===== config.mk =====
export PLATFORM = ihp-sg13g2
export DESIGN_NAME = multicycle_ctrl
export DESIGN_NICKNAME = d
export VERILOG_FILES = /design/src/rtl/multicycle_ctrl.sv
export SDC_FILE = /design/constraint.sdc
export NUM_CORES = 1
export LEC_CHECK = 0
export ABC_CLOCK_PERIOD_IN_PS = 1250
export BUFFER_PORTS_ARGS = -buffer_cell sg13g2_buf_4
export CAP_MARGIN = 40
export CORE_AREA = 20 20 83 86
export CTS_CLUSTER_DIAMETER = 60
export DETAILED_ROUTE_END_ITERATION = 12
export DIE_AREA = 0 0 103 106
export PLACE_DENSITY = 0.5
export SYNTH_ARGS = -nofsm -noshare
export SYNTH_HDL_FRONTEND = slang
export SYNTH_SLANG_ARGS = --single-unit

===== constraint.sdc =====
create_clock -name clk -period 1.25 [get_ports clk]
set_clock_uncertainty 0.05 [all_clocks]
set_input_delay 0.125 -clock clk [delete_from_list [all_inputs] [get_ports clk]]
set_output_delay 0.125 -clock clk [all_outputs]
set_load 0.05 [all_outputs]

===== src/rtl/multicycle_ctrl.sv =====
// Main control FSM for the multicycle MIPS datapath.
// Steps each instruction through fetch, decode, execute, memory and write-back
// states and drives every datapath mux select and enable from the current state.
//
// Ports:
//   clk        rising-edge clock
//   rst        asynchronous active-high reset (forces FETCH)
//   opcode     instruction register bits [31:26], sampled in DECODE
//   zero       ALU zero flag, only meaningful in BEQ
//   pc_en      PC load enable = pc_write | (branch & zero)
//   iord       memory address select: 0 = PC, 1 = ALUOut
//   mem_read   memory read strobe
//   mem_write  memory write strobe
//   ir_write   instruction register load
//   mem_to_reg register write data: 1 = MDR, 0 = ALUOut
//   reg_dst    destination register: 1 = rd, 0 = rt
//   reg_write  register file write enable
//   alu_src_a  ALU A: 0 = PC, 1 = register A
//   alu_src_b  ALU B: 00 = B, 01 = 4, 10 = sext imm, 11 = sext imm << 2
//   alu_op     ALU control: 00 add, 01 sub, 10 funct
//   pc_source  next PC: 00 = ALU result, 01 = ALUOut, 10 = jump address
//   illegal    one-cycle pulse in the FETCH after an unsupported opcode
//   state      current state encoding, for debug display
module multicycle_ctrl (
  input  logic       clk,
  input  logic       rst,
  input  logic [5:0] opcode,
  input  logic       zero,
  output logic       pc_en,
  output logic       iord,
  output logic       mem_read,
  output logic       mem_write,
  output logic       ir_write,
  output logic       mem_to_reg,
  output logic       reg_dst,
  output logic       reg_write,
  output logic       alu_src_a,
  output logic [1:0] alu_src_b,
  output logic [1:0] alu_op,
  output logic [1:0] pc_source,
  output logic       illegal,
  output logic [3:0] state
);

  localparam logic [5:0] OpRtype = 6'b000000;
  localparam logic [5:0] OpLw    = 6'b100011;
  localparam logic [5:0] OpSw    = 6'b101011;
  localparam logic [5:0] OpBeq   = 6'b000100;
  localparam logic [5:0] OpAddi  = 6'b001000;
  localparam logic [5:0] OpJ     = 6'b000010;

  typedef enum logic [3:0] {
    StFetch  = 4'd0,
    StDecode = 4'd1,
    StMemAdr = 4'd2,
    StMemRd  = 4'd3,
    StMemWb  = 4'd4,
    StMemWr  = 4'd5,
    StExec   = 4'd6,
    StAluWb  = 4'd7,
    StBeq    = 4'd8,
    StAddi   = 4'd9,
    StAddiWb = 4'd10,
    StJump   = 4'd11
  } state_e;

  state_e state_q;
  logic   illegal_q;
  logic   pc_write;
  logic   branch;

  // State register and the registered illegal flag in one block.
  always_ff @(posedge clk or posedge rst) begin
    if (rst) begin
      state_q   <= StFetch;
      illegal_q <= 1'b0;
    end else begin
      illegal_q <= 1'b0;
      case (state_q)
        StFetch:  state_q <= StDecode;
        StDecode: begin
          case (opcode)
            OpLw, OpSw: state_q <= StMemAdr;
            OpRtype:    state_q <= StExec;
            OpBeq:      state_q <= StBeq;
            OpAddi:     state_q <= StAddi;
            OpJ:        state_q <= StJump;
            default: begin
              state_q   <= StFetch;
              illegal_q <= 1'b1;
            end
          endcase
        end
        // IR is only loaded in FETCH, so opcode is still lw or sw here.
        StMemAdr: state_q <= (opcode == OpSw) ? StMemWr : StMemRd;
        StMemRd:  state_q <= StMemWb;
        StExec:   state_q <= StAluWb;
        StAddi:   state_q <= StAddiWb;
        default:  state_q <= StFetch;  // write-backs, BEQ, JUMP, unused codes
      endcase
    end
  end

  // Moore output decode; anything not set for a state stays 0.
  always_comb begin
    pc_write   = 1'b0;
    branch     = 1'b0;
    iord       = 1'b0;
    mem_read   = 1'b0;
    mem_write  = 1'b0;
    ir_write   = 1'b0;
    mem_to_reg = 1'b0;
    reg_dst    = 1'b0;
    reg_write  = 1'b0;
    alu_src_a  = 1'b0;
    alu_src_b  = 2'b00;
    alu_op     = 2'b00;
    pc_source  = 2'b00;
    case (state_q)
      StFetch: begin
        mem_read  = 1'b1;
        ir_write  = 1'b1;
        pc_write  = 1'b1;
        alu_src_b = 2'b01;
      end
      StDecode: alu_src_b = 2'b11;
      StMemAdr: begin
        alu_src_a = 1'b1;
        alu_src_b = 2'b10;
      end
      StMemRd: begin
        mem_read = 1'b1;
        iord     = 1'b1;
      end
      StMemWb: begin
        reg_write  = 1'b1;
        mem_to_reg = 1'b1;
      end
      StMemWr: begin
        mem_write = 1'b1;
        iord      = 1'b1;
      end
      StExec: begin
        alu_src_a = 1'b1;
        alu_op    = 2'b10;
      end
      StAluWb: begin
        reg_write = 1'b1;
        reg_dst   = 1'b1;
      end
      StBeq: begin
        alu_src_a = 1'b1;
        alu_op    = 2'b01;
        pc_source = 2'b01;
        branch    = 1'b1;
      end
      StAddi: begin
        alu_src_a = 1'b1;
        alu_src_b = 2'b10;
      end
      StAddiWb: reg_write = 1'b1;
      StJump: begin
        pc_write  = 1'b1;
        pc_source = 2'b10;
      end
      default: ;
    endcase
  end

  assign pc_en   = pc_write | (branch & zero);
  assign illegal = illegal_q;
  assign state   = state_q;

endmodule


---- Word level (Yosys, flattened, before mapping) ----
Index checks and enable logic that the tools add are counted.
operators by class
  equality and inequality tests ........... 16
  mux-type cells .......................... 18
  bitwise gates (word level) .............. 2
  reduce and logical (&&, ||, !) cells .... 10
operators by type and width
  cell                  number
  $pmux W4 S6           1
  $pmux W4 S5           1
  $eq A4 B3 Y1 const B  4
  $eq A4 B4 Y1 const B  4
  $eq A6 B6 Y1 const B  2
  $mux W1               12
  $reduce_or A2 Y1      5
  $eq A4 B2 Y1 const B  2
  $pmux W2 S2           2
  $eq A6 B2 Y1 const B  1
  $eq A6 B3 Y1 const B  1
  $eq A6 B4 Y1 const B  1
  $logic_not A6 Y1      1
  $pmux W2 S3           1
  $reduce_or A6 Y1      1
  $eq A4 B1 Y1 const B  1
  $logic_not A4 Y1      1
  $reduce_or A4 Y1      1
  $mux W3               1
  $reduce_or A3 Y1      1
  $and A1 B1 Y1         1
  $or A1 B1 Y1          1
storage, ports and cells
  register bits ........................... 5
  input bits .............................. 9
  output and inout port bits .............. 20
  word-level logic and storage cells ...... 48

---- Logic depth before layout (Yosys ltp) ----
Gate-level depths: netlist of run 1.
  depth after elaboration ................. 4
  gate-level depth with buffers ........... 4
  depth with buffers taken out ............ 4

---- Worst setup path after synthesis of run 1 ----
OpenSTA, ideal clock, no wires.
  path type ............................... register to output
  start point ............................. register state_q[2], in the netlist state[2]
  end point ............................... output reg_write
  arrival time ............................ 1374 ps
  required time ........................... 1075 ps
  slack ................................... -299 ps
  cell stages (with the launch flop) ...... 4
  buffers on the path ..................... 0
  cell sequence ........................... dfrbpq_1 -> nand2_1 -> nor3_1 -> a21o_1
on the way
  cells in the longest elaborated chain, start to end .. 3
  elaborated cells between the ends (all ways) .. 5
  those cells by class .................... eq/ne (3); mux (1); reduce/logical (1)
ends and longest elaborated chain
  what                                                 line  source
  start: declaration                                   67    state_e state_q;
  start signal: assignment                             75    state_q <= StFetch;
  start signal: assignment                             80    StFetch: state_q <= StDecode;
  start signal: assignment                             83    OpLw, OpSw: state_q <= StMemAdr;
  $eq A4 B4 Y1 / $eq A4 B3 Y1 (equally long branches)  119   case (state_q)
  $reduce_or A3 Y1 (no line) *                         -
  $mux W1 *                                            119
  end: declaration                                     36    output logic reg_write,
Every way passes the cells marked *; elsewhere a longest branch is shown, timed or not.

---- Worst setup path after layout of run 1 ----
  start point ............................. register state_q[1], in the netlist state[1]
  end point ............................... output ir_write
on the way
  cells in the longest elaborated chain, start to end .. 2
ends and longest elaborated chain
  what              line  source
  $logic_not A4 Y1  119
  $mux W1           119
  end: declaration  33    output logic ir_write,
No other way between the ends.

==> results.yml, run 1 <==
run_status:
  status: "complete, no violations"
power:
  ir_worst_vdd_mv: 5.17
  finalPower_mw: 1.37
  p_leak_nw: 160
  powerDensity_nw_per_um2: 1030
setup_path:
  start_kind: "flop"
  end_kind: "output pin"
  reg2reg_depth: 4
  worstPathMaxFanout: 8
  path_class: "reg2out"
  critPathRequiredTime_ns: 1.08
  worstPathArrival_ns: 0.96
floorplan:
  nWellTaps: 0
  start_util: 0.234
  coreArea_um2: 3770
  ios: 29
  die_h_um: 106
  die-width_um: 103
  dieArea_um2: 10900
  rows: 16
synth:
  synth_fp_nets: 80
  netlist_area_um2: 884
  synth_area_leaders: "dfrbpq_1 (28%), o21ai_1 (8.2%), nor2_1 (6.6%), nand2_1 (5.7%), nor2b_1 (5.1%)"
  seq_area_frac_synth: 0.277
  synth_compound_area_frac: 0.181
  yosys.area_share.simple: 0.417
  synth.distinct_cells: 27
  synth_top_area_frac: 0.277
  synth_comb_area_leader: "simple AND/OR/NAND/NOR gates"
  postSynthCellCount: 71
  ys_top_cells_by_count: "nor2_1 (8), o21ai_1 (8), nand2_1 (7), dfrbpq_1 (5), nor2b_1 (5)"
  yosysWarnings: 1
  synth_largest_area_cell: "dfrbpq_1"
  ys_seq_elements: 5
  avgSynthCellArea_um2: 12.4
  synth_mux_area_frac: 0
  synth-xor-area-share: 0.0329
  synth_ff_type: "dfrbpq_1"
routing:
  drt-pass1-iter-count: 4
  ant_nets: 0
  avgRoutedWirePerCell_um: 23.7
  drc_errors: 0
  wl_um: 2440
  via_count: 562
  drtIter0Drc: 24
  vias_per_cell: 5.46
global_route:
  grt-ovfl-total: 0
  grtUsageTotal: 0.0343
  grt_pass1_wl_um: 4150
  grt_pass1_vias: 656
  grt_max_degree: 9
  antenna_found_initial: 0
layout:
  final_area_um2: 1330
  diodes: 0
  fin_nets: 113
  syn_to_final_growth_pct: 50.7
  final_layout_size_suffix_gt1_frac: 0.398
clock_network:
  ctsHoldBuffers: 0
  clk_latency_ns: 0.14
  clk_path_buf_depth: 2
  htree_levels: 1
  cts.clk_slew.worst_paths_ns: 0.04
  cts_root_buffer: "buf_2"
  cts_sinks: 5
  cts_tree: "built"
  cts_buffers: 3
timing:
  slew_headroom: 0.931
  fmax_ghz: 0.883
  hold_violations: 0
  rsz0062_at_grt: "false"
  setup_viol: 0
  worst_slack_ns: 0.117
  maxSlewViolCount: 0
  period_share: 0.906
  drv_fanout: 0
  tns_ns: 0
  period_minus_slack_ns: 1.13
  tightest_slew_ns: 0.173
placement:
  pre_cts_ws_ns: 0.244
  placed_area_um2: 1290
  place.gp.congestion: 0.527
  io_buffer_count: 28
  dp_hpwl_um: 2050
job:
  cap_violations: 0
worst_hold_path:
  min_path_type: "in2reg"
  whs_path_depth: 3
[power by group]
part           internal (mW)  switching, mW  total, mW
Combinational          0.355          0.581      0.936
Clock                 0.0493         0.0374     0.0869
Sequential             0.295         0.0558      0.351
[what timing repair did]
item                       in CTS  in global routing
setup buffers                   0                  0
setup endpoints to repair       0                  1
gates resized for setup         0                  1
[worst paths after layout]
path,slack [ns],end,startpoint
min in group asynchronous,0.23,state[3]$_DFF_PP0_,rst
max in group asynchronous,0.89,state[0]$_DFF_PP0_,rst
setup reg to reg,0.29,state[1]$_DFF_PP0_,state[2]$_DFF_PP0_
setup / recovery,0.12,ir_write,state[1]$_DFF_PP0_
hold reg to reg,0.33,illegal$_DFF_PP0_,state[0]$_DFF_PP0_
hold / removal,0.21,illegal$_DFF_PP0_,opcode[2]
[logic make-up after synthesis]
logic type,after synthesis
xor+xnor,2
buf+inv,8
flops,5
compound gates,16
simple gates,40
[flip-flops by register name, indices dropped and copies added, names as in the netlist]
| register | cells |
|---|---|
| illegal | 1 |
| state | 4 |
[final cells by class]
class                           count  area, um2
Fill cell                         260       2440
Multi-Input combinational cell     58        588
Timing Repair Buffer               32        435
Sequential cell                     5        249
Clock buffer                        3       27.2
Inverter                            4       27.2
Clock inverter                      1       5.44
[per-layer routing]
| metal | routed length [um] | vias to the layer above | global-route usage |
|---|---|---|---|
| Metal5 | 0 | - | 0 |
| Metal4 | 0 | 0 | 0 |
| Metal3 | 974 | 0 | 0.0500 |
| Metal2 | 1470 | 251 | 0.0938 |
| Metal1 | - | 311 | - |
[cell usage in the layout (no fill, tap or decap), drive strengths merged]
cell | synthesis | layout
a21o | 2 | 2
a21oi | 4 | 4
a221oi | 1 | 1
a22oi | 1 | 1
and2 | 3 | 3
and3 | 1 | 1
and4 | 1 | 1
buf | 4 | 35
dfrbpq | 5 | 5
inv | 4 | 5
nand2 | 7 | 7
nand2b | 3 | 3
nand3 | 3 | 3
nor2 | 8 | 8
nor2b | 5 | 5
nor3 | 5 | 5
nor4 | 3 | 3
o21ai | 8 | 8
or2 | 1 | 1
xnor2 | 1 | 1
xor2 | 1 | 1
[worst max-delay path, stage by stage (launching register included)]
cell and delay, ns:
dfrbpq_2 0.22, buf_1 0.15, nor3_2 0.16, nor2b_2 0.15, buf_4 0.13
[per-stage QoR]
| step | hold slack [ns] | utilization | instances |
|---|---|---|---|
| final | 0.211 | 0.353 | 103 |
| after global routing | 0.225 | 0.353 | 103 |
| after CTS | 0.214 | 0.351 | 103 |
| after detailed placement | 0.322 | 0.343 | 99 |
| after global placement | 0.315 | 0.343 | 99 |
| after floorplan | 0.235 | - | 71 |
No activity file was read; power rests on OpenSTA's default activity.
==> run 2, diff against run 1 <==
--- a/config.mk
+++ b/config.mk
@@ -5,6 +5,7 @@
 export SDC_FILE = /design/constraint.sdc
 export NUM_CORES = 1
 export LEC_CHECK = 0
+export ABC_AREA = 1
 export ABC_CLOCK_PERIOD_IN_PS = 1250
 export BUFFER_PORTS_ARGS = -buffer_cell sg13g2_buf_4
 export CAP_MARGIN = 40
@@ -12,7 +13,7 @@
 export CTS_CLUSTER_DIAMETER = 60
 export DETAILED_ROUTE_END_ITERATION = 12
 export DIE_AREA = 0 0 103 106
-export PLACE_DENSITY = 0.5
+export PLACE_DENSITY = 0.49
 export SYNTH_ARGS = -nofsm -noshare
 export SYNTH_HDL_FRONTEND = slang
 export SYNTH_SLANG_ARGS = --single-unit
==> run 2 against run 1 <==
  * Critical path depth increased by 2
  * Combinational power decreased by 1%
  * Flip-flop and latch count unchanged
  * Synthesized cell count increased by 14%
  * First-iteration DRC count decreased by 21%
  * Setup slack got worse by 0.028 ns
  * Highest routed layer unchanged
==> results.yml, run 2 <==
layout:
  seqCellArea_um2: 252
  final_common_cell: "buf_4"
  final_cell_mix: "buf_4 (28), nand2_1 (16), nor2_1 (13)"
  multi_input_area_um2: 562
  final_core_util: 0.355
  largest_register_ffs: 4
  final_layout_size_suffix_gt1_frac: 0.455
  diodes: 0
  fin_nets: 122
  syn_to_final_growth_pct: 54.7
  fill_cells: 263
floorplan:
  die-width_um: 103
  ios: 29
  dieArea_um2: 10900
  rows: 16
  start_util: 0.229
  die_h_um: 106
  nWellTaps: 0
  coreArea_um2: 3770
setup_path:
  crit_top_cell: "inv_1"
  cp_slowest_cell: "dfrbpq_2"
  end_kind: "output pin"
  worstPathMaxFanout: 8
  slowest_delay_ns: 0.23
  crit_path_cell_trace: "inv_1, nand2_1, nor2_1, inv_1, nand3b_1, buf_4"
  critPathTopFamily: "buffers and inverters"
  rrSetupSlack_ns: 0.28
  path_class: "reg2out"
  worstPathArrival_ns: 0.99
  start_kind: "flop"
  critPathRequiredTime_ns: 1.08
  cp_num_buf_inv: 3
clock_network:
  clk_path_buf_depth: 2
  cts.clk_slew.worst_paths_ns: 0.04
  cts_root_buffer: "buf_2"
  clk_latency_ns: 0.14
  cts_buffers: 3
  ctsHoldBuffers: 0
  postCtsSetupBuffers: 0
  htree_levels: 1
  cts_tree: "built"
  cts_resized: 0
  cts_sinks: 5
synth:
  ys_seq_elements: 5
  netlist_area_um2: 865
  synth_fp_nets: 90
  synth_most_common_cell: "nand2_1"
  synth_top_area_frac: 0.283
  seq_area_frac_synth: 0.283
  yosysWarnings: 1
  postSynthCellCount: 81
  synth_largest_area_cell: "dfrbpq_1"
  synth_area_leaders: "dfrbpq_1 (28%), nand2_1 (13%), nor2_1 (12%), nand3_1 (7.3%), nor3_1 (7.3%)"
  avgSynthCellArea_um2: 10.7
  synth_ff_type: "dfrbpq_1"
  ys_top_cells_by_count: "nand2_1 (16), nor2_1 (14), inv_1 (10), nand3_1 (7), nor3_1 (7)"
  synth.distinct_cells: 17
global_route:
  grt_pass1_wl_um: 3700
  grtUsageTotal: 0.0308
  grt_pass1_vias: 598
  grt-ovfl-total: 0
  grt_max_degree: 9
  antenna_found_initial: 0
placement:
  pre_cts_ws_ns: 0.237
  io_buffer_count: 28
  place.gp.congestion: 0.549
  dp_hpwl_um: 2160
routing:
  drt-pass1-iter-count: 2
  drtIter0Drc: 19
  vias_per_cell: 5.15
  wl_um: 2450
  metal2_length_um: 1150
  wl_metal3_um: 1300
  avgRoutedWirePerCell_um: 21.8
  metal4_wirelength_um: 0
  ant_nets: 0
  via_count: 577
  drc_errors: 0
timing:
  hold_violations: 0
  setup_viol: 0
  fmax_ghz: 0.862
  drv_fanout: 0
  slew_headroom: 0.937
  maxSlewViolCount: 0
  period_minus_slack_ns: 1.16
  worst_slack_ns: 0.0899
  holdWs_ns: 0.201
  rsz0062_at_grt: "false"
  tightest_slew_ns: 0.158
  tns_ns: 0
  period_share: 0.928
job:
  cap_violations: 0
run_status:
  status: "complete, no violations"
power:
  powerDensity_nw_per_um2: 1020
  p_leak_nw: 159
  ir_worst_vdd_mv: 5.75
worst_hold_path:
  min_path_type: "in2reg"
## run 2: cell types whose count changed after synthesis, sizes merged, moves of 2 or more
cell,change
nand3,+4
nor2,+8
and2,-3
nand2,+10
nand2b,+3
buf,-3
a21o,-2
nor3,+4
nor4,-3
inv,+10
nor2b,-5
o21ai,-7
## run 2: final timing paths
kind                                          from            endpoint  cells after the start
worst min-delay path                     opcode[2]  state[2]$_DFF_PP0_                      4
worst min register to register  state[0]$_DFF_PP0_   illegal$_DFF_PP0_                      4
min in group asynchronous                      rst  state[0]$_DFF_PP0_                      2
worst max-delay path            state[1]$_DFF_PP0_           alu_src_a                      6
worst max register to register  state[1]$_DFF_PP0_  state[1]$_DFF_PP0_                      7
max in group asynchronous                      rst  state[1]$_DFF_PP0_                      2
## run 2: per-layer routing
metal,global-route usage,share of wire
Metal5,0,0
Metal4,0,0
Metal3,0.0530,0.53
Metal2,0.0731,0.47
## run 2: layout make-up
cell class | instances | area share
multi-input combinational | 61 | 0.420
timing repair buffer | 28 | 0.304
sequential | 5 | 0.188
inverter | 14 | 0.0637
clock buffer | 3 | 0.0203
clock inverter | 1 | 0.00407
## run 2: metrics by stage
step | instance area (um2) | std cells | total power, mW
final | 1340 | 112 | 1.37
after global routing | 1340 | 112 | 1.44
after CTS | 1340 | 112 | 1.38
after detailed placement | 1310 | 108 | 1.29
after global placement | 1310 | 108 | 1.29
after floorplan | 907 | 81 | 0.938
## run 2: cell families after synthesis
family | count (synthesis) | synth area share
AND/OR/NAND/NOR | 57 | 0.570
buffers and inverters | 15 | 0.105
flip-flops | 5 | 0.283
AO/OA/AOI/OAI | 4 | 0.0419
## run 2: worst reg2reg max path, stage delays in order, from the launching register on
cell      delay (ns)
dfrbpq_2        0.24
inv_1           0.11
nand2_1         0.11
nor2_1          0.06
inv_1           0.07
nand2b_1        0.07
a21oi_1         0.07
nand2_1         0.07
## run 2: power breakdown
| part | internal, mW | total (mW) | switching, mW |
|---|---|---|---|
| Clock | 0.0495 | 0.0911 | 0.0415 |
| Sequential | 0.302 | 0.354 | 0.0526 |
| Combinational | 0.307 | 0.925 | 0.618 |
| Total | 0.658 | 1.37 | 0.712 |
